`src/rtl/pipe_stage_regs_if.sv`:
```
// Bundle of the IF/ID, ID/EX and EX/MEM boundary register inputs and outputs.
interface pipe_stage_regs_if #(
    parameter int unsigned DW = 16
);
    // IF/ID bank
    logic [DW-1:0] if_id_pc_next_in,  if_id_pc_next_out;
    logic [DW-1:0] if_id_pc_cur_in,   if_id_pc_cur_out;
    logic [DW-1:0] if_id_instr_in,    if_id_instr_out;

    // ID/EX bank
    logic [DW-1:0] id_ex_rd1_in,             id_ex_rd1_out;
    logic [DW-1:0] id_ex_rd2_in,             id_ex_rd2_out;
    logic [DW-1:0] id_ex_four_ext_in,        id_ex_four_ext_out;
    logic [DW-1:0] id_ex_seven_ext_in,       id_ex_seven_ext_out;
    logic [DW-1:0] id_ex_shifted_in,         id_ex_shifted_out;
    logic [DW-1:0] id_ex_word_align_jump_in, id_ex_word_align_jump_out;
    logic [DW-1:0] id_ex_pc2_in,             id_ex_pc2_out;
    logic [2:0]    id_ex_alu_ctrl_in,        id_ex_alu_ctrl_out;
    logic [2:0]    id_ex_set_ctrl_in,        id_ex_set_ctrl_out;
    logic [2:0]    id_ex_write_reg_in,       id_ex_write_reg_out;
    logic [1:0]    id_ex_bsrc_in,            id_ex_bsrc_out;
    logic [1:0]    id_ex_branch_ctrl_in,     id_ex_branch_ctrl_out;
    logic [1:0]    id_ex_reg_src_in,         id_ex_reg_src_out;
    logic          id_ex_inva_in,            id_ex_inva_out;
    logic          id_ex_invb_in,            id_ex_invb_out;
    logic          id_ex_branch_in,          id_ex_branch_out;
    logic          id_ex_slbi_in,            id_ex_slbi_out;
    logic          id_ex_btr_in,             id_ex_btr_out;
    logic          id_ex_mem_wrt_in,         id_ex_mem_wrt_out;
    logic          id_ex_alu_jmp_in,         id_ex_alu_jmp_out;
    logic          id_ex_pc_or_add_in,       id_ex_pc_or_add_out;
    logic          id_ex_halt_in,            id_ex_halt_out;
    logic          id_ex_reg_wrt_in,         id_ex_reg_wrt_out;
    logic          id_ex_send_nop_in,        id_ex_send_nop_out;

    // EX/MEM bank
    logic [DW-1:0] ex_mem_alu_in,        ex_mem_alu_out;
    logic [DW-1:0] ex_mem_binput_in,     ex_mem_binput_out;
    logic [DW-1:0] ex_mem_sgn_ext_in,    ex_mem_sgn_ext_out;
    logic [DW-1:0] ex_mem_rd2_in,        ex_mem_rd2_out;
    logic [DW-1:0] ex_mem_pc2_in,        ex_mem_pc2_out;
    logic [DW-1:0] ex_mem_seven_ext_in,  ex_mem_seven_ext_out;
    logic [2:0]    ex_mem_write_reg_in,  ex_mem_write_reg_out;
    logic [1:0]    ex_mem_reg_src_in,    ex_mem_reg_src_out;
    logic          ex_mem_branchtake_in, ex_mem_branchtake_out;
    logic          ex_mem_branch_in,     ex_mem_branch_out;
    logic          ex_mem_pc_or_add_in,  ex_mem_pc_or_add_out;
    logic          ex_mem_alu_jmp_in,    ex_mem_alu_jmp_out;
    logic          ex_mem_mem_wrt_in,    ex_mem_mem_wrt_out;
    logic          ex_mem_halt_in,       ex_mem_halt_out;
    logic          ex_mem_reg_wrt_in,    ex_mem_reg_wrt_out;
    logic          ex_mem_send_nop_in,   ex_mem_send_nop_out;

    // Pipeline stages drive the *_in side and consume the *_out side.
    modport master (
        output if_id_pc_next_in, if_id_pc_cur_in, if_id_instr_in,
        output id_ex_rd1_in, id_ex_rd2_in, id_ex_four_ext_in, id_ex_seven_ext_in,
        output id_ex_shifted_in, id_ex_word_align_jump_in, id_ex_pc2_in,
        output id_ex_alu_ctrl_in, id_ex_set_ctrl_in, id_ex_write_reg_in,
        output id_ex_bsrc_in, id_ex_branch_ctrl_in, id_ex_reg_src_in,
        output id_ex_inva_in, id_ex_invb_in, id_ex_branch_in, id_ex_slbi_in,
        output id_ex_btr_in, id_ex_mem_wrt_in, id_ex_alu_jmp_in, id_ex_pc_or_add_in,
        output id_ex_halt_in, id_ex_reg_wrt_in, id_ex_send_nop_in,
        output ex_mem_alu_in, ex_mem_binput_in, ex_mem_sgn_ext_in, ex_mem_rd2_in,
        output ex_mem_pc2_in, ex_mem_seven_ext_in, ex_mem_write_reg_in, ex_mem_reg_src_in,
        output ex_mem_branchtake_in, ex_mem_branch_in, ex_mem_pc_or_add_in,
        output ex_mem_alu_jmp_in, ex_mem_mem_wrt_in, ex_mem_halt_in,
        output ex_mem_reg_wrt_in, ex_mem_send_nop_in,
        input  if_id_pc_next_out, if_id_pc_cur_out, if_id_instr_out,
        input  id_ex_rd1_out, id_ex_rd2_out, id_ex_four_ext_out, id_ex_seven_ext_out,
        input  id_ex_shifted_out, id_ex_word_align_jump_out, id_ex_pc2_out,
        input  id_ex_alu_ctrl_out, id_ex_set_ctrl_out, id_ex_write_reg_out,
        input  id_ex_bsrc_out, id_ex_branch_ctrl_out, id_ex_reg_src_out,
        input  id_ex_inva_out, id_ex_invb_out, id_ex_branch_out, id_ex_slbi_out,
        input  id_ex_btr_out, id_ex_mem_wrt_out, id_ex_alu_jmp_out, id_ex_pc_or_add_out,
        input  id_ex_halt_out, id_ex_reg_wrt_out, id_ex_send_nop_out,
        input  ex_mem_alu_out, ex_mem_binput_out, ex_mem_sgn_ext_out, ex_mem_rd2_out,
        input  ex_mem_pc2_out, ex_mem_seven_ext_out, ex_mem_write_reg_out, ex_mem_reg_src_out,
        input  ex_mem_branchtake_out, ex_mem_branch_out, ex_mem_pc_or_add_out,
        input  ex_mem_alu_jmp_out, ex_mem_mem_wrt_out, ex_mem_halt_out,
        input  ex_mem_reg_wrt_out, ex_mem_send_nop_out
    );

    // The register banks consume the *_in side and drive the *_out side.
    modport slave (
        input  if_id_pc_next_in, if_id_pc_cur_in, if_id_instr_in,
        input  id_ex_rd1_in, id_ex_rd2_in, id_ex_four_ext_in, id_ex_seven_ext_in,
        input  id_ex_shifted_in, id_ex_word_align_jump_in, id_ex_pc2_in,
        input  id_ex_alu_ctrl_in, id_ex_set_ctrl_in, id_ex_write_reg_in,
        input  id_ex_bsrc_in, id_ex_branch_ctrl_in, id_ex_reg_src_in,
        input  id_ex_inva_in, id_ex_invb_in, id_ex_branch_in, id_ex_slbi_in,
        input  id_ex_btr_in, id_ex_mem_wrt_in, id_ex_alu_jmp_in, id_ex_pc_or_add_in,
        input  id_ex_halt_in, id_ex_reg_wrt_in, id_ex_send_nop_in,
        input  ex_mem_alu_in, ex_mem_binput_in, ex_mem_sgn_ext_in, ex_mem_rd2_in,
        input  ex_mem_pc2_in, ex_mem_seven_ext_in, ex_mem_write_reg_in, ex_mem_reg_src_in,
        input  ex_mem_branchtake_in, ex_mem_branch_in, ex_mem_pc_or_add_in,
        input  ex_mem_alu_jmp_in, ex_mem_mem_wrt_in, ex_mem_halt_in,
        input  ex_mem_reg_wrt_in, ex_mem_send_nop_in,
        output if_id_pc_next_out, if_id_pc_cur_out, if_id_instr_out,
        output id_ex_rd1_out, id_ex_rd2_out, id_ex_four_ext_out, id_ex_seven_ext_out,
        output id_ex_shifted_out, id_ex_word_align_jump_out, id_ex_pc2_out,
        output id_ex_alu_ctrl_out, id_ex_set_ctrl_out, id_ex_write_reg_out,
        output id_ex_bsrc_out, id_ex_branch_ctrl_out, id_ex_reg_src_out,
        output id_ex_inva_out, id_ex_invb_out, id_ex_branch_out, id_ex_slbi_out,
        output id_ex_btr_out, id_ex_mem_wrt_out, id_ex_alu_jmp_out, id_ex_pc_or_add_out,
        output id_ex_halt_out, id_ex_reg_wrt_out, id_ex_send_nop_out,
        output ex_mem_alu_out, ex_mem_binput_out, ex_mem_sgn_ext_out, ex_mem_rd2_out,
        output ex_mem_pc2_out, ex_mem_seven_ext_out, ex_mem_write_reg_out, ex_mem_reg_src_out,
        output ex_mem_branchtake_out, ex_mem_branch_out, ex_mem_pc_or_add_out,
        output ex_mem_alu_jmp_out, ex_mem_mem_wrt_out, ex_mem_halt_out,
        output ex_mem_reg_wrt_out, ex_mem_send_nop_out
    );
endinterface

```
`src/rtl/pipe_stage_regs.sv`:
```
// IF/ID, ID/EX and EX/MEM boundary registers of the 16-bit 5-stage CPU.
// Each bank is a plain free-running flop set: one cycle of latency, no
// enable/stall/flush. Bubbles are made upstream by dropping reg_wrt/mem_wrt.
module pipe_stage_regs #(
    parameter int unsigned DW = 16
) (
    input  logic               clk,
    input  logic               rst,    // asynchronous, active-low
    pipe_stage_regs_if.slave   bus
);
    // Decode must see a NOP rather than HALT (all zeros) coming out of reset.
    localparam logic [DW-1:0] NOP_INSTR = DW'(16'h0800);

    // IF/ID bank.
    always_ff @(posedge clk or negedge rst) begin
        if (!rst) begin
            bus.if_id_pc_next_out <= '0;
            bus.if_id_pc_cur_out  <= '0;
            bus.if_id_instr_out   <= NOP_INSTR;
        end else begin
            bus.if_id_pc_next_out <= bus.if_id_pc_next_in;
            bus.if_id_pc_cur_out  <= bus.if_id_pc_cur_in;
            bus.if_id_instr_out   <= bus.if_id_instr_in;
        end
    end

    // ID/EX bank.
    always_ff @(posedge clk or negedge rst) begin
        if (!rst) begin
            bus.id_ex_rd1_out             <= '0;
            bus.id_ex_rd2_out             <= '0;
            bus.id_ex_four_ext_out        <= '0;
            bus.id_ex_seven_ext_out       <= '0;
            bus.id_ex_shifted_out         <= '0;
            bus.id_ex_word_align_jump_out <= '0;
            bus.id_ex_pc2_out             <= '0;
            bus.id_ex_alu_ctrl_out        <= '0;
            bus.id_ex_set_ctrl_out        <= '0;
            bus.id_ex_write_reg_out       <= '0;
            bus.id_ex_bsrc_out            <= '0;
            bus.id_ex_branch_ctrl_out     <= '0;
            bus.id_ex_reg_src_out         <= '0;
            bus.id_ex_inva_out            <= 1'b0;
            bus.id_ex_invb_out            <= 1'b0;
            bus.id_ex_branch_out          <= 1'b0;
            bus.id_ex_slbi_out            <= 1'b0;
            bus.id_ex_btr_out             <= 1'b0;
            bus.id_ex_mem_wrt_out         <= 1'b0;
            bus.id_ex_alu_jmp_out         <= 1'b0;
            bus.id_ex_pc_or_add_out       <= 1'b0;
            bus.id_ex_halt_out            <= 1'b0;
            bus.id_ex_reg_wrt_out         <= 1'b0;
            bus.id_ex_send_nop_out        <= 1'b0;
        end else begin
            bus.id_ex_rd1_out             <= bus.id_ex_rd1_in;
            bus.id_ex_rd2_out             <= bus.id_ex_rd2_in;
            bus.id_ex_four_ext_out        <= bus.id_ex_four_ext_in;
            bus.id_ex_seven_ext_out       <= bus.id_ex_seven_ext_in;
            bus.id_ex_shifted_out         <= bus.id_ex_shifted_in;
            bus.id_ex_word_align_jump_out <= bus.id_ex_word_align_jump_in;
            bus.id_ex_pc2_out             <= bus.id_ex_pc2_in;
            bus.id_ex_alu_ctrl_out        <= bus.id_ex_alu_ctrl_in;
            bus.id_ex_set_ctrl_out        <= bus.id_ex_set_ctrl_in;
            bus.id_ex_write_reg_out       <= bus.id_ex_write_reg_in;
            bus.id_ex_bsrc_out            <= bus.id_ex_bsrc_in;
            bus.id_ex_branch_ctrl_out     <= bus.id_ex_branch_ctrl_in;
            bus.id_ex_reg_src_out         <= bus.id_ex_reg_src_in;
            bus.id_ex_inva_out            <= bus.id_ex_inva_in;
            bus.id_ex_invb_out            <= bus.id_ex_invb_in;
            bus.id_ex_branch_out          <= bus.id_ex_branch_in;
            bus.id_ex_slbi_out            <= bus.id_ex_slbi_in;
            bus.id_ex_btr_out             <= bus.id_ex_btr_in;
            bus.id_ex_mem_wrt_out         <= bus.id_ex_mem_wrt_in;
            bus.id_ex_alu_jmp_out         <= bus.id_ex_alu_jmp_in;
            bus.id_ex_pc_or_add_out       <= bus.id_ex_pc_or_add_in;
            bus.id_ex_halt_out            <= bus.id_ex_halt_in;
            bus.id_ex_reg_wrt_out         <= bus.id_ex_reg_wrt_in;
            bus.id_ex_send_nop_out        <= bus.id_ex_send_nop_in;
        end
    end

    // EX/MEM bank.
    always_ff @(posedge clk or negedge rst) begin
        if (!rst) begin
            bus.ex_mem_alu_out        <= '0;
            bus.ex_mem_binput_out     <= '0;
            bus.ex_mem_sgn_ext_out    <= '0;
            bus.ex_mem_rd2_out        <= '0;
            bus.ex_mem_pc2_out        <= '0;
            bus.ex_mem_seven_ext_out  <= '0;
            bus.ex_mem_write_reg_out  <= '0;
            bus.ex_mem_reg_src_out    <= '0;
            bus.ex_mem_branchtake_out <= 1'b0;
            bus.ex_mem_branch_out     <= 1'b0;
            bus.ex_mem_pc_or_add_out  <= 1'b0;
            bus.ex_mem_alu_jmp_out    <= 1'b0;
            bus.ex_mem_mem_wrt_out    <= 1'b0;
            bus.ex_mem_halt_out       <= 1'b0;
            bus.ex_mem_reg_wrt_out    <= 1'b0;
            bus.ex_mem_send_nop_out   <= 1'b0;
        end else begin
            bus.ex_mem_alu_out        <= bus.ex_mem_alu_in;
            bus.ex_mem_binput_out     <= bus.ex_mem_binput_in;
            bus.ex_mem_sgn_ext_out    <= bus.ex_mem_sgn_ext_in;
            bus.ex_mem_rd2_out        <= bus.ex_mem_rd2_in;
            bus.ex_mem_pc2_out        <= bus.ex_mem_pc2_in;
            bus.ex_mem_seven_ext_out  <= bus.ex_mem_seven_ext_in;
            bus.ex_mem_write_reg_out  <= bus.ex_mem_write_reg_in;
            bus.ex_mem_reg_src_out    <= bus.ex_mem_reg_src_in;
            bus.ex_mem_branchtake_out <= bus.ex_mem_branchtake_in;
            bus.ex_mem_branch_out     <= bus.ex_mem_branch_in;
            bus.ex_mem_pc_or_add_out  <= bus.ex_mem_pc_or_add_in;
            bus.ex_mem_alu_jmp_out    <= bus.ex_mem_alu_jmp_in;
            bus.ex_mem_mem_wrt_out    <= bus.ex_mem_mem_wrt_in;
            bus.ex_mem_halt_out       <= bus.ex_mem_halt_in;
            bus.ex_mem_reg_wrt_out    <= bus.ex_mem_reg_wrt_in;
            bus.ex_mem_send_nop_out   <= bus.ex_mem_send_nop_in;
        end
    end
endmodule

```
`src/flat_wrapper.sv`:
```
// flat-port wrapper written by rule: the top's interface ports become plain ports
module pipe_stage_regs_flat 
#(
    parameter int unsigned DW = 16
)
  (clk, rst, bus_if_id_pc_next_in, bus_if_id_pc_cur_in, bus_if_id_instr_in, bus_id_ex_rd1_in, bus_id_ex_rd2_in, bus_id_ex_four_ext_in, bus_id_ex_seven_ext_in, bus_id_ex_shifted_in, bus_id_ex_word_align_jump_in, bus_id_ex_pc2_in, bus_id_ex_alu_ctrl_in, bus_id_ex_set_ctrl_in, bus_id_ex_write_reg_in, bus_id_ex_bsrc_in, bus_id_ex_branch_ctrl_in, bus_id_ex_reg_src_in, bus_id_ex_inva_in, bus_id_ex_invb_in, bus_id_ex_branch_in, bus_id_ex_slbi_in, bus_id_ex_btr_in, bus_id_ex_mem_wrt_in, bus_id_ex_alu_jmp_in, bus_id_ex_pc_or_add_in, bus_id_ex_halt_in, bus_id_ex_reg_wrt_in, bus_id_ex_send_nop_in, bus_ex_mem_alu_in, bus_ex_mem_binput_in, bus_ex_mem_sgn_ext_in, bus_ex_mem_rd2_in, bus_ex_mem_pc2_in, bus_ex_mem_seven_ext_in, bus_ex_mem_write_reg_in, bus_ex_mem_reg_src_in, bus_ex_mem_branchtake_in, bus_ex_mem_branch_in, bus_ex_mem_pc_or_add_in, bus_ex_mem_alu_jmp_in, bus_ex_mem_mem_wrt_in, bus_ex_mem_halt_in, bus_ex_mem_reg_wrt_in, bus_ex_mem_send_nop_in, bus_if_id_pc_next_out, bus_if_id_pc_cur_out, bus_if_id_instr_out, bus_id_ex_rd1_out, bus_id_ex_rd2_out, bus_id_ex_four_ext_out, bus_id_ex_seven_ext_out, bus_id_ex_shifted_out, bus_id_ex_word_align_jump_out, bus_id_ex_pc2_out, bus_id_ex_alu_ctrl_out, bus_id_ex_set_ctrl_out, bus_id_ex_write_reg_out, bus_id_ex_bsrc_out, bus_id_ex_branch_ctrl_out, bus_id_ex_reg_src_out, bus_id_ex_inva_out, bus_id_ex_invb_out, bus_id_ex_branch_out, bus_id_ex_slbi_out, bus_id_ex_btr_out, bus_id_ex_mem_wrt_out, bus_id_ex_alu_jmp_out, bus_id_ex_pc_or_add_out, bus_id_ex_halt_out, bus_id_ex_reg_wrt_out, bus_id_ex_send_nop_out, bus_ex_mem_alu_out, bus_ex_mem_binput_out, bus_ex_mem_sgn_ext_out, bus_ex_mem_rd2_out, bus_ex_mem_pc2_out, bus_ex_mem_seven_ext_out, bus_ex_mem_write_reg_out, bus_ex_mem_reg_src_out, bus_ex_mem_branchtake_out, bus_ex_mem_branch_out, bus_ex_mem_pc_or_add_out, bus_ex_mem_alu_jmp_out, bus_ex_mem_mem_wrt_out, bus_ex_mem_halt_out, bus_ex_mem_reg_wrt_out, bus_ex_mem_send_nop_out);
  pipe_stage_regs_if #(.DW(DW)) bus_i ();
  input  logic clk;
  input  logic rst;
  input wire logic [$bits(bus_i.if_id_pc_next_in)-1:0] bus_if_id_pc_next_in;
  input wire logic [$bits(bus_i.if_id_pc_cur_in)-1:0] bus_if_id_pc_cur_in;
  input wire logic [$bits(bus_i.if_id_instr_in)-1:0] bus_if_id_instr_in;
  input wire logic [$bits(bus_i.id_ex_rd1_in)-1:0] bus_id_ex_rd1_in;
  input wire logic [$bits(bus_i.id_ex_rd2_in)-1:0] bus_id_ex_rd2_in;
  input wire logic [$bits(bus_i.id_ex_four_ext_in)-1:0] bus_id_ex_four_ext_in;
  input wire logic [$bits(bus_i.id_ex_seven_ext_in)-1:0] bus_id_ex_seven_ext_in;
  input wire logic [$bits(bus_i.id_ex_shifted_in)-1:0] bus_id_ex_shifted_in;
  input wire logic [$bits(bus_i.id_ex_word_align_jump_in)-1:0] bus_id_ex_word_align_jump_in;
  input wire logic [$bits(bus_i.id_ex_pc2_in)-1:0] bus_id_ex_pc2_in;
  input wire logic [$bits(bus_i.id_ex_alu_ctrl_in)-1:0] bus_id_ex_alu_ctrl_in;
  input wire logic [$bits(bus_i.id_ex_set_ctrl_in)-1:0] bus_id_ex_set_ctrl_in;
  input wire logic [$bits(bus_i.id_ex_write_reg_in)-1:0] bus_id_ex_write_reg_in;
  input wire logic [$bits(bus_i.id_ex_bsrc_in)-1:0] bus_id_ex_bsrc_in;
  input wire logic [$bits(bus_i.id_ex_branch_ctrl_in)-1:0] bus_id_ex_branch_ctrl_in;
  input wire logic [$bits(bus_i.id_ex_reg_src_in)-1:0] bus_id_ex_reg_src_in;
  input wire logic [$bits(bus_i.id_ex_inva_in)-1:0] bus_id_ex_inva_in;
  input wire logic [$bits(bus_i.id_ex_invb_in)-1:0] bus_id_ex_invb_in;
  input wire logic [$bits(bus_i.id_ex_branch_in)-1:0] bus_id_ex_branch_in;
  input wire logic [$bits(bus_i.id_ex_slbi_in)-1:0] bus_id_ex_slbi_in;
  input wire logic [$bits(bus_i.id_ex_btr_in)-1:0] bus_id_ex_btr_in;
  input wire logic [$bits(bus_i.id_ex_mem_wrt_in)-1:0] bus_id_ex_mem_wrt_in;
  input wire logic [$bits(bus_i.id_ex_alu_jmp_in)-1:0] bus_id_ex_alu_jmp_in;
  input wire logic [$bits(bus_i.id_ex_pc_or_add_in)-1:0] bus_id_ex_pc_or_add_in;
  input wire logic [$bits(bus_i.id_ex_halt_in)-1:0] bus_id_ex_halt_in;
  input wire logic [$bits(bus_i.id_ex_reg_wrt_in)-1:0] bus_id_ex_reg_wrt_in;
  input wire logic [$bits(bus_i.id_ex_send_nop_in)-1:0] bus_id_ex_send_nop_in;
  input wire logic [$bits(bus_i.ex_mem_alu_in)-1:0] bus_ex_mem_alu_in;
  input wire logic [$bits(bus_i.ex_mem_binput_in)-1:0] bus_ex_mem_binput_in;
  input wire logic [$bits(bus_i.ex_mem_sgn_ext_in)-1:0] bus_ex_mem_sgn_ext_in;
  input wire logic [$bits(bus_i.ex_mem_rd2_in)-1:0] bus_ex_mem_rd2_in;
  input wire logic [$bits(bus_i.ex_mem_pc2_in)-1:0] bus_ex_mem_pc2_in;
  input wire logic [$bits(bus_i.ex_mem_seven_ext_in)-1:0] bus_ex_mem_seven_ext_in;
  input wire logic [$bits(bus_i.ex_mem_write_reg_in)-1:0] bus_ex_mem_write_reg_in;
  input wire logic [$bits(bus_i.ex_mem_reg_src_in)-1:0] bus_ex_mem_reg_src_in;
  input wire logic [$bits(bus_i.ex_mem_branchtake_in)-1:0] bus_ex_mem_branchtake_in;
  input wire logic [$bits(bus_i.ex_mem_branch_in)-1:0] bus_ex_mem_branch_in;
  input wire logic [$bits(bus_i.ex_mem_pc_or_add_in)-1:0] bus_ex_mem_pc_or_add_in;
  input wire logic [$bits(bus_i.ex_mem_alu_jmp_in)-1:0] bus_ex_mem_alu_jmp_in;
  input wire logic [$bits(bus_i.ex_mem_mem_wrt_in)-1:0] bus_ex_mem_mem_wrt_in;
  input wire logic [$bits(bus_i.ex_mem_halt_in)-1:0] bus_ex_mem_halt_in;
  input wire logic [$bits(bus_i.ex_mem_reg_wrt_in)-1:0] bus_ex_mem_reg_wrt_in;
  input wire logic [$bits(bus_i.ex_mem_send_nop_in)-1:0] bus_ex_mem_send_nop_in;
  output wire logic [$bits(bus_i.if_id_pc_next_out)-1:0] bus_if_id_pc_next_out;
  output wire logic [$bits(bus_i.if_id_pc_cur_out)-1:0] bus_if_id_pc_cur_out;
  output wire logic [$bits(bus_i.if_id_instr_out)-1:0] bus_if_id_instr_out;
  output wire logic [$bits(bus_i.id_ex_rd1_out)-1:0] bus_id_ex_rd1_out;
  output wire logic [$bits(bus_i.id_ex_rd2_out)-1:0] bus_id_ex_rd2_out;
  output wire logic [$bits(bus_i.id_ex_four_ext_out)-1:0] bus_id_ex_four_ext_out;
  output wire logic [$bits(bus_i.id_ex_seven_ext_out)-1:0] bus_id_ex_seven_ext_out;
  output wire logic [$bits(bus_i.id_ex_shifted_out)-1:0] bus_id_ex_shifted_out;
  output wire logic [$bits(bus_i.id_ex_word_align_jump_out)-1:0] bus_id_ex_word_align_jump_out;
  output wire logic [$bits(bus_i.id_ex_pc2_out)-1:0] bus_id_ex_pc2_out;
  output wire logic [$bits(bus_i.id_ex_alu_ctrl_out)-1:0] bus_id_ex_alu_ctrl_out;
  output wire logic [$bits(bus_i.id_ex_set_ctrl_out)-1:0] bus_id_ex_set_ctrl_out;
  output wire logic [$bits(bus_i.id_ex_write_reg_out)-1:0] bus_id_ex_write_reg_out;
  output wire logic [$bits(bus_i.id_ex_bsrc_out)-1:0] bus_id_ex_bsrc_out;
  output wire logic [$bits(bus_i.id_ex_branch_ctrl_out)-1:0] bus_id_ex_branch_ctrl_out;
  output wire logic [$bits(bus_i.id_ex_reg_src_out)-1:0] bus_id_ex_reg_src_out;
  output wire logic [$bits(bus_i.id_ex_inva_out)-1:0] bus_id_ex_inva_out;
  output wire logic [$bits(bus_i.id_ex_invb_out)-1:0] bus_id_ex_invb_out;
  output wire logic [$bits(bus_i.id_ex_branch_out)-1:0] bus_id_ex_branch_out;
  output wire logic [$bits(bus_i.id_ex_slbi_out)-1:0] bus_id_ex_slbi_out;
  output wire logic [$bits(bus_i.id_ex_btr_out)-1:0] bus_id_ex_btr_out;
  output wire logic [$bits(bus_i.id_ex_mem_wrt_out)-1:0] bus_id_ex_mem_wrt_out;
  output wire logic [$bits(bus_i.id_ex_alu_jmp_out)-1:0] bus_id_ex_alu_jmp_out;
  output wire logic [$bits(bus_i.id_ex_pc_or_add_out)-1:0] bus_id_ex_pc_or_add_out;
  output wire logic [$bits(bus_i.id_ex_halt_out)-1:0] bus_id_ex_halt_out;
  output wire logic [$bits(bus_i.id_ex_reg_wrt_out)-1:0] bus_id_ex_reg_wrt_out;
  output wire logic [$bits(bus_i.id_ex_send_nop_out)-1:0] bus_id_ex_send_nop_out;
  output wire logic [$bits(bus_i.ex_mem_alu_out)-1:0] bus_ex_mem_alu_out;
  output wire logic [$bits(bus_i.ex_mem_binput_out)-1:0] bus_ex_mem_binput_out;
  output wire logic [$bits(bus_i.ex_mem_sgn_ext_out)-1:0] bus_ex_mem_sgn_ext_out;
  output wire logic [$bits(bus_i.ex_mem_rd2_out)-1:0] bus_ex_mem_rd2_out;
  output wire logic [$bits(bus_i.ex_mem_pc2_out)-1:0] bus_ex_mem_pc2_out;
  output wire logic [$bits(bus_i.ex_mem_seven_ext_out)-1:0] bus_ex_mem_seven_ext_out;
  output wire logic [$bits(bus_i.ex_mem_write_reg_out)-1:0] bus_ex_mem_write_reg_out;
  output wire logic [$bits(bus_i.ex_mem_reg_src_out)-1:0] bus_ex_mem_reg_src_out;
  output wire logic [$bits(bus_i.ex_mem_branchtake_out)-1:0] bus_ex_mem_branchtake_out;
  output wire logic [$bits(bus_i.ex_mem_branch_out)-1:0] bus_ex_mem_branch_out;
  output wire logic [$bits(bus_i.ex_mem_pc_or_add_out)-1:0] bus_ex_mem_pc_or_add_out;
  output wire logic [$bits(bus_i.ex_mem_alu_jmp_out)-1:0] bus_ex_mem_alu_jmp_out;
  output wire logic [$bits(bus_i.ex_mem_mem_wrt_out)-1:0] bus_ex_mem_mem_wrt_out;
  output wire logic [$bits(bus_i.ex_mem_halt_out)-1:0] bus_ex_mem_halt_out;
  output wire logic [$bits(bus_i.ex_mem_reg_wrt_out)-1:0] bus_ex_mem_reg_wrt_out;
  output wire logic [$bits(bus_i.ex_mem_send_nop_out)-1:0] bus_ex_mem_send_nop_out;
  assign bus_i.if_id_pc_next_in = bus_if_id_pc_next_in;
  assign bus_i.if_id_pc_cur_in = bus_if_id_pc_cur_in;
  assign bus_i.if_id_instr_in = bus_if_id_instr_in;
  assign bus_i.id_ex_rd1_in = bus_id_ex_rd1_in;
  assign bus_i.id_ex_rd2_in = bus_id_ex_rd2_in;
  assign bus_i.id_ex_four_ext_in = bus_id_ex_four_ext_in;
  assign bus_i.id_ex_seven_ext_in = bus_id_ex_seven_ext_in;
  assign bus_i.id_ex_shifted_in = bus_id_ex_shifted_in;
  assign bus_i.id_ex_word_align_jump_in = bus_id_ex_word_align_jump_in;
  assign bus_i.id_ex_pc2_in = bus_id_ex_pc2_in;
  assign bus_i.id_ex_alu_ctrl_in = bus_id_ex_alu_ctrl_in;
  assign bus_i.id_ex_set_ctrl_in = bus_id_ex_set_ctrl_in;
  assign bus_i.id_ex_write_reg_in = bus_id_ex_write_reg_in;
  assign bus_i.id_ex_bsrc_in = bus_id_ex_bsrc_in;
  assign bus_i.id_ex_branch_ctrl_in = bus_id_ex_branch_ctrl_in;
  assign bus_i.id_ex_reg_src_in = bus_id_ex_reg_src_in;
  assign bus_i.id_ex_inva_in = bus_id_ex_inva_in;
  assign bus_i.id_ex_invb_in = bus_id_ex_invb_in;
  assign bus_i.id_ex_branch_in = bus_id_ex_branch_in;
  assign bus_i.id_ex_slbi_in = bus_id_ex_slbi_in;
  assign bus_i.id_ex_btr_in = bus_id_ex_btr_in;
  assign bus_i.id_ex_mem_wrt_in = bus_id_ex_mem_wrt_in;
  assign bus_i.id_ex_alu_jmp_in = bus_id_ex_alu_jmp_in;
  assign bus_i.id_ex_pc_or_add_in = bus_id_ex_pc_or_add_in;
  assign bus_i.id_ex_halt_in = bus_id_ex_halt_in;
  assign bus_i.id_ex_reg_wrt_in = bus_id_ex_reg_wrt_in;
  assign bus_i.id_ex_send_nop_in = bus_id_ex_send_nop_in;
  assign bus_i.ex_mem_alu_in = bus_ex_mem_alu_in;
  assign bus_i.ex_mem_binput_in = bus_ex_mem_binput_in;
  assign bus_i.ex_mem_sgn_ext_in = bus_ex_mem_sgn_ext_in;
  assign bus_i.ex_mem_rd2_in = bus_ex_mem_rd2_in;
  assign bus_i.ex_mem_pc2_in = bus_ex_mem_pc2_in;
  assign bus_i.ex_mem_seven_ext_in = bus_ex_mem_seven_ext_in;
  assign bus_i.ex_mem_write_reg_in = bus_ex_mem_write_reg_in;
  assign bus_i.ex_mem_reg_src_in = bus_ex_mem_reg_src_in;
  assign bus_i.ex_mem_branchtake_in = bus_ex_mem_branchtake_in;
  assign bus_i.ex_mem_branch_in = bus_ex_mem_branch_in;
  assign bus_i.ex_mem_pc_or_add_in = bus_ex_mem_pc_or_add_in;
  assign bus_i.ex_mem_alu_jmp_in = bus_ex_mem_alu_jmp_in;
  assign bus_i.ex_mem_mem_wrt_in = bus_ex_mem_mem_wrt_in;
  assign bus_i.ex_mem_halt_in = bus_ex_mem_halt_in;
  assign bus_i.ex_mem_reg_wrt_in = bus_ex_mem_reg_wrt_in;
  assign bus_i.ex_mem_send_nop_in = bus_ex_mem_send_nop_in;
  assign bus_if_id_pc_next_out = bus_i.if_id_pc_next_out;
  assign bus_if_id_pc_cur_out = bus_i.if_id_pc_cur_out;
  assign bus_if_id_instr_out = bus_i.if_id_instr_out;
  assign bus_id_ex_rd1_out = bus_i.id_ex_rd1_out;
  assign bus_id_ex_rd2_out = bus_i.id_ex_rd2_out;
  assign bus_id_ex_four_ext_out = bus_i.id_ex_four_ext_out;
  assign bus_id_ex_seven_ext_out = bus_i.id_ex_seven_ext_out;
  assign bus_id_ex_shifted_out = bus_i.id_ex_shifted_out;
  assign bus_id_ex_word_align_jump_out = bus_i.id_ex_word_align_jump_out;
  assign bus_id_ex_pc2_out = bus_i.id_ex_pc2_out;
  assign bus_id_ex_alu_ctrl_out = bus_i.id_ex_alu_ctrl_out;
  assign bus_id_ex_set_ctrl_out = bus_i.id_ex_set_ctrl_out;
  assign bus_id_ex_write_reg_out = bus_i.id_ex_write_reg_out;
  assign bus_id_ex_bsrc_out = bus_i.id_ex_bsrc_out;
  assign bus_id_ex_branch_ctrl_out = bus_i.id_ex_branch_ctrl_out;
  assign bus_id_ex_reg_src_out = bus_i.id_ex_reg_src_out;
  assign bus_id_ex_inva_out = bus_i.id_ex_inva_out;
  assign bus_id_ex_invb_out = bus_i.id_ex_invb_out;
  assign bus_id_ex_branch_out = bus_i.id_ex_branch_out;
  assign bus_id_ex_slbi_out = bus_i.id_ex_slbi_out;
  assign bus_id_ex_btr_out = bus_i.id_ex_btr_out;
  assign bus_id_ex_mem_wrt_out = bus_i.id_ex_mem_wrt_out;
  assign bus_id_ex_alu_jmp_out = bus_i.id_ex_alu_jmp_out;
  assign bus_id_ex_pc_or_add_out = bus_i.id_ex_pc_or_add_out;
  assign bus_id_ex_halt_out = bus_i.id_ex_halt_out;
  assign bus_id_ex_reg_wrt_out = bus_i.id_ex_reg_wrt_out;
  assign bus_id_ex_send_nop_out = bus_i.id_ex_send_nop_out;
  assign bus_ex_mem_alu_out = bus_i.ex_mem_alu_out;
  assign bus_ex_mem_binput_out = bus_i.ex_mem_binput_out;
  assign bus_ex_mem_sgn_ext_out = bus_i.ex_mem_sgn_ext_out;
  assign bus_ex_mem_rd2_out = bus_i.ex_mem_rd2_out;
  assign bus_ex_mem_pc2_out = bus_i.ex_mem_pc2_out;
  assign bus_ex_mem_seven_ext_out = bus_i.ex_mem_seven_ext_out;
  assign bus_ex_mem_write_reg_out = bus_i.ex_mem_write_reg_out;
  assign bus_ex_mem_reg_src_out = bus_i.ex_mem_reg_src_out;
  assign bus_ex_mem_branchtake_out = bus_i.ex_mem_branchtake_out;
  assign bus_ex_mem_branch_out = bus_i.ex_mem_branch_out;
  assign bus_ex_mem_pc_or_add_out = bus_i.ex_mem_pc_or_add_out;
  assign bus_ex_mem_alu_jmp_out = bus_i.ex_mem_alu_jmp_out;
  assign bus_ex_mem_mem_wrt_out = bus_i.ex_mem_mem_wrt_out;
  assign bus_ex_mem_halt_out = bus_i.ex_mem_halt_out;
  assign bus_ex_mem_reg_wrt_out = bus_i.ex_mem_reg_wrt_out;
  assign bus_ex_mem_send_nop_out = bus_i.ex_mem_send_nop_out;
  pipe_stage_regs #(.DW(DW)) u_core (.clk(clk), .rst(rst), .bus(bus_i));
endmodule
```
`config.mk`:
```
export PLATFORM = ihp-sg13g2
export DESIGN_NAME = pipe_stage_regs_flat
export DESIGN_NICKNAME = d
export VERILOG_FILES = /design/src/rtl/pipe_stage_regs_if.sv /design/src/rtl/pipe_stage_regs.sv /design/src/flat_wrapper.sv
export SDC_FILE = /design/constraint.sdc
export NUM_CORES = 1
export LEC_CHECK = 0
export ABC_AREA = 1
export ABC_CLOCK_PERIOD_IN_PS = 800
export BUFFER_PORTS_ARGS = -buffer_cell sg13g2_buf_2
export CAP_MARGIN = 20
export CORE_ASPECT_RATIO = 1.75
export CORE_UTILIZATION = 42
export DETAILED_ROUTE_END_ITERATION = 16
export PLACE_DENSITY = 0.8
export RECOVER_POWER = 100
export SETUP_SLACK_MARGIN = 0.1
export SLEW_MARGIN = 20
export SYNTH_ARGS = -nofsm -noshare
export SYNTH_HDL_FRONTEND = slang
export SYNTH_SLANG_ARGS = --single-unit
```
`constraint.sdc`:
```
create_clock -name clk -period 0.8 [get_ports clk]
set_input_delay 0.08 -clock clk [delete_from_list [all_inputs] [get_ports clk]]
set_output_delay 0.08 -clock clk [all_outputs]
set_load 0.01 [all_outputs]
```
==> impl_metrics.tcl, run 1 <==
set metrics [dict create \
    ant_nets 0 \
    chipHeight_um 280.5 \
    hold_class "in2async" \
    setup-tns-final_ns 0 \
    grt_remaining_overflow 0 \
    start_util_pct 42.81 \
    fin_crit_sh_pct 90.16 \
    required_ns 0.94 \
    antenna_found_initial 0 \
    setup_viol 0 \
    numCtsBuffers 46 \
    critical_path.max_fanout 8 \
    ir_worst_vdd_mv 17.05 \
    clockPowerShare_pct 35.4 \
    finalMaxSlewViolations 0 \
    p_switching_mw 5.798 \
    drt_wl_total_um 61400 \
    cap_violations 0 \
    gr-usage-all-layers_pct 14.35 \
    switching_share_pct 16.30 \
    grt_max_degree 9 \
    die_x_um 175.3 \
    routabilityCongestion 0.6262 \
    num-multi-input-gates 0 \
    syn-cell-area_um2 14470 \
    final_util_pct 79.73 \
    clock-sinks 295 \
    max_freq_ghz 1.386 \
    drv_fanout 0 \
    arrival_ns 0.86 \
    synth-seq-cells 295 \
    drtIter0Drc 671 \
    syn_nets 594 \
    die-area_um2 49170 \
    nNetsFinal 1582 \
    port_buffers 591 \
    endpoint_kind "asynchronous set/reset pin" \
    root_buffer "buf_8" \
    synth_cell_types 2 \
    cts_setup_buffers 0 \
    dr.pass1.iters 4 \
    finalInstanceArea_um2 26940 \
    yosysSeqAreaShare_pct 99.90 \
    tightest_slew_ns 0.2986 \
    route.metal3.wl_um 23700 \
    vias 7238 \
    drc 0 \
    area_growth_pct 86.24 \
    synth.avg_cell_area_um2 48.71 \
    avgRoutedWirePerCell_um 47.70 \
    power_frac_comb_pct 7.2 \
    fp-row-count 64 \
    placed_area_um2 20600 \
    routedLengthmetal2_um 35060 \
    leakagePower_nw 751.0 \
    run_status "complete, no violations" \
    max-clock-path-buffers 3 \
    grt_pass1_vias 6871 \
    drive_above_1_share_pct 27.58 \
    start_kind "input port" \
    clkSlewWorstSetupHoldPaths_ns 0.03 \
    crit_type "in2async" \
    period_minus_slack_ns 0.7213 \
    diodes 0 \
    tap_cells 0 \
    h-tree-depth 3 \
    p_int_mw 29.77 \
    powerDensity_nw_per_um2 1320 \
    slew_headroom_pct 88.09 \
    grt_pass1_wl_um 72270 \
    finalHoldViolCount 0 \
    io_pins 592 \
    seqPwrFrac_pct 57.4 \
    vias_per_cell 5.624 \
    ys_warn_count 1 \
    synthCells 297 \
    critPathLaunch "rst" \
    core_area_um2 33790 \
    cts_tree "built" \
    multiInputGateArea_um2 0 \
    place_hpwl_um 37030 \
    wl_metal4_um 2638 \
    grt_setup_unrepaired "yes" \
]
==> layout by cell type, fill, tap and decap left out, drive strengths merged <==
cell type / Yosys / layout
buf: 0 / 694
dfrbpq: 295 / 295
inv: 2 / 3
dlygate4sd3: 0 / 295
==> synthesized netlist by cell type (all sizes together) <==
cell type	count	share of area, %
dfrbpq	295	100
inv	2	0.10
==> cells by family after synthesis <==
family / after synthesis / synth area share [%]
buf+inv: 2 / 0.1003
flops: 295 / 99.90
==> stage by stage <==
stage               std cells  hold WS (ns)  power [mW]  setup slack [ns]
floorplan                 297        0.1122       20.60            0.5259
global placement          942        0.1706       22.03           0.08707
detailed placement        942        0.1709       22.08           0.07635
CTS                      1191       -0.1412       34.75            0.1039
global route             1287        0.2142       36.15           0.03883
finish                   1287        0.2373       35.57           0.07870
==> worst max-delay path, cell delays in order <==
cell and delay (ns):
buf_1 0.11, buf_1 0.26, buf_1 0.23, buf_2 0.18
==> layer usage <==
layer,share of wire (%),GRT usage [%],vias to the layer above
Metal3,39,19.60,218
Metal1,-,-,3183
Metal4,4.3,1.227,0
Metal5,0,0,-
Metal2,57,39.11,3837
==> registers in the layout, summed over array words and instances (netlist names), 16 cells and up <==
register	cells
u_core.bus.id_ex_rd2_out	16
u_core.bus.if_id_pc_cur_out	16
u_core.bus.if_id_instr_out	16
u_core.bus.ex_mem_seven_ext_out	16
u_core.bus.id_ex_pc2_out	16
u_core.bus.ex_mem_rd2_out	16
u_core.bus.ex_mem_sgn_ext_out	16
u_core.bus.ex_mem_alu_out	16
u_core.bus.id_ex_four_ext_out	16
u_core.bus.id_ex_seven_ext_out	16
u_core.bus.ex_mem_pc2_out	16
u_core.bus.id_ex_shifted_out	16
u_core.bus.if_id_pc_next_out	16
u_core.bus.id_ex_rd1_out	16
u_core.bus.ex_mem_binput_out	16
u_core.bus.id_ex_word_align_jump_out	16
==> power groups by stage <==
| stage | sequential [mW] | clock (mW) | combinational (mW) |
|---|---|---|---|
| final | 20.4 | 12.6 | 2.57 |
| after global routing | 20.4 | 13.0 | 2.68 |
| after CTS | 20.3 | 12.1 | 2.27 |
| after detailed placement | 20.4 | 0 | 1.63 |
| after global placement | 20.4 | 0 | 1.60 |
| after floorplan | 20.6 | 0 | 0.00168 |
==> final cells by class <==
class | count | area, µm²
sequential | 295 | 14500
timing repair buffer | 940 | 10390
clock buffer | 49 | 2027
clock inverter | 1 | 5.443
fill | 1172 | 6849
inverter | 2 | 12.70
==> path summary, 6_finish.rpt <==
kind                                                  endpoint  slack, ns  depth (start not counted)
min in group clk  u_core.bus.id_ex_seven_ext_out[10]$_DFF_PN0_       0.25                          2
max in group clk                      bus_if_id_pc_next_out[8]       0.08                          1
hold / removal          u_core.bus.ex_mem_rd2_out[5]$_DFF_PN0_       0.24                          2
setup / recovery        u_core.bus.ex_mem_rd2_out[8]$_DFF_PN0_       0.08                          4
==> timing repair <==
item                                    CTS  global route
hold buffers                            199            96
endpoints found under the setup margin    2            53
hold endpoints to repair                295            96
pin swaps                                 0             0
resized for setup                         3            63
Note: power is estimated with default switching activity, not from simulation.
==> inputs of run 2 (changes only) <==
Settings changed: ABC_CLOCK_PERIOD_IN_PS 800 to 930, CORE_UTILIZATION 42 to 45, HOLD_SLACK_MARGIN set to 0.06, PLACE_DENSITY 0.8 to 0.85, SETUP_SLACK_MARGIN 0.1 to 0.15.
Clock period 0.8 ns to 0.93 ns, I/O delays scaled along.
==> impl_metrics.tcl, run 2 (same netlist as run 1, synthesis figures left out) <==
set metrics [dict create \
    clkSlewWorstSetupHoldPaths_ns 0.03 \
    finalMaxSlewViolations 0 \
    setup-tns-final_ns 0 \
    route.metal3.wl_um 24930 \
    max_freq_ghz 1.243 \
    start_kind "input port" \
    p_switching_mw 5.116 \
    dr.pass1.iters 4 \
    power_frac_comb_pct 7.0 \
    drtIter0Drc 718 \
    root_buffer "buf_8" \
    seq_area_um2 14450 \
    period_minus_slack_ns 0.8042 \
    clock-sinks 295 \
    endpoint_kind "asynchronous set/reset pin" \
    ant_nets 0 \
    ctsResizeCount 0 \
    p_int_mw 25.50 \
    vias_per_cell 5.918 \
    critical_path.max_fanout 8 \
    worst-path-buf-inv 4 \
    diodes 0 \
    io_pins 592 \
    setup_viol 0 \
    routabilityCongestion 0.6238 \
    drv_fanout 0 \
    slew_headroom_pct 88.10 \
    wl_metal4_um 4699 \
    drive_above_1_share_pct 21.22 \
    finalHoldViolCount 0 \
    seqPwrFrac_pct 57.3 \
    path_cells "buf_1 -> buf_1 -> buf_1 -> buf_1" \
    area_growth_pct 83.31 \
    antenna_found_initial 0 \
    cts_setup_buffers 0 \
    required_ns 1.05 \
    gr-usage-all-layers_pct 16.12 \
    final_common_cell "buf_1" \
    place_hpwl_um 37840 \
    hold_class "in2async" \
    num-multi-input-gates 0 \
    crit_type "in2async" \
    leakagePower_nw 629.6 \
    layout_common_cells "buf_1 (426), dlygate4sd3_1 (295), dfrbpq_1 (295), buf_2 (217), buf_16 (40)" \
    ir_worst_vdd_mv 13.93 \
    numCtsBuffers 46 \
    arrival_ns 0.92 \
    grt_pass1_vias 7145 \
    critPathMaxStageDelay_ns 0.26 \
    avgRoutedWirePerCell_um 50.35 \
    vias 7640 \
    cap_violations 0 \
    core_area_um2 31610 \
    multiInputGateArea_um2 0 \
    cp_common_cell "buf_1" \
    dp_slack_ns 0.006518 \
    nNetsFinal 1586 \
    fillers 1011 \
    chipHeight_um 272.2 \
    routedLengthmetal2_um 35360 \
    die-area_um2 46420 \
    drt_wl_total_um 65000 \
    drc 0 \
    clockPowerShare_pct 35.7 \
    cp_slowest_cell "buf_1" \
    port_buffers 591 \
    h-tree-depth 3 \
    cts_tree "built" \
    tap_cells 0 \
    die_x_um 170.5 \
    crit_family "buffers and inverters" \
    run_status "complete, no violations" \
    grt_setup_unrepaired "no" \
    max-clock-path-buffers 3 \
    start_util_pct 45.76 \
    grt_pass1_wl_um 76360 \
    tightest_slew_ns 0.2983 \
    grt_max_degree 9 \
    powerDensity_nw_per_um2 1154 \
    grt_remaining_overflow 0 \
    switching_share_pct 16.71 \
    fp-row-count 62 \
    fin_crit_sh_pct 86.47 \
    timing.final.ws_setup_ns 0.1258 \
]
[run 2: worst max path at each step]
stage / startpoint / endpoint / slack (ns) / cells after the start
2_1_floorplan: u_core.bus.if_id_instr_out[11]$_DFF_PN1_ / bus_if_id_instr_out[11] / 0.64 / 1
3_3_place_gp: rst / u_core.bus.id_ex_rd2_out[3]$_DFF_PN0_ / 0.13 / 4
3_5_place_dp: rst / u_core.bus.id_ex_four_ext_out[12]$_DFF_PN0_ / 0.007 / 5
4_1_cts: u_core.bus.id_ex_rd1_out[8]$_DFF_PN0_ / bus_id_ex_rd1_out[8] / 0.20 / 1
5_1_grt: rst / u_core.bus.ex_mem_sgn_ext_out[2]$_DFF_PN0_ / 0.09 / 4
6_report: rst / u_core.bus.ex_mem_sgn_ext_out[2]$_DFF_PN0_ / 0.13 / 4
[run 2: what timing repair did]
item	4_1_cts	5_1_grt
hold endpoints to repair	295	95
hold buffers	200	95
setup endpoints to repair	0	0
[run 2: metal layers]
layer / vias to the layer above / part of all wire [%] / GRT usage [%]
Metal5: - / 0 / 0
Metal1: 3197 / - / -
Metal4: 0 / 7.2 / 1.306
Metal2: 4032 / 54 / 43.48
Metal3: 411 / 38 / 22.05
[run 2: layout make-up]
type	count	area share, %
clock buffers	49	7.643
clock inverters	1	0.02053
inverters	2	0.05474
flip-flops and latches	295	54.50
repair buffers	944	37.78
[run 2: metrics by stage]
stage          power (mW)  cells  cell area (µm²)  hold WS [ns]  utilization (%)
3_3_place_gp        18.90    944            20430        0.1835            64.63
6_report            30.61   1291            26520        0.1809            83.89
3_5_place_dp        18.96    946            20440        0.1839            64.67
4_1_cts             29.94   1196            25740       -0.1278            81.43
2_1_floorplan       17.72    297            14470        0.1252                -
5_1_grt             31.06   1291            26520        0.1663            83.89
[run 2: power groups by stage]
stage               Combinational (mW)  Sequential [mW]  Clock, mW
floorplan                      0.00144             17.7          0
global placement                  1.32             17.6          0
detailed placement                1.36             17.6          0
CTS                               1.92             17.5       10.5
global route                      2.24             17.6       11.3
finish                            2.15             17.5       10.9
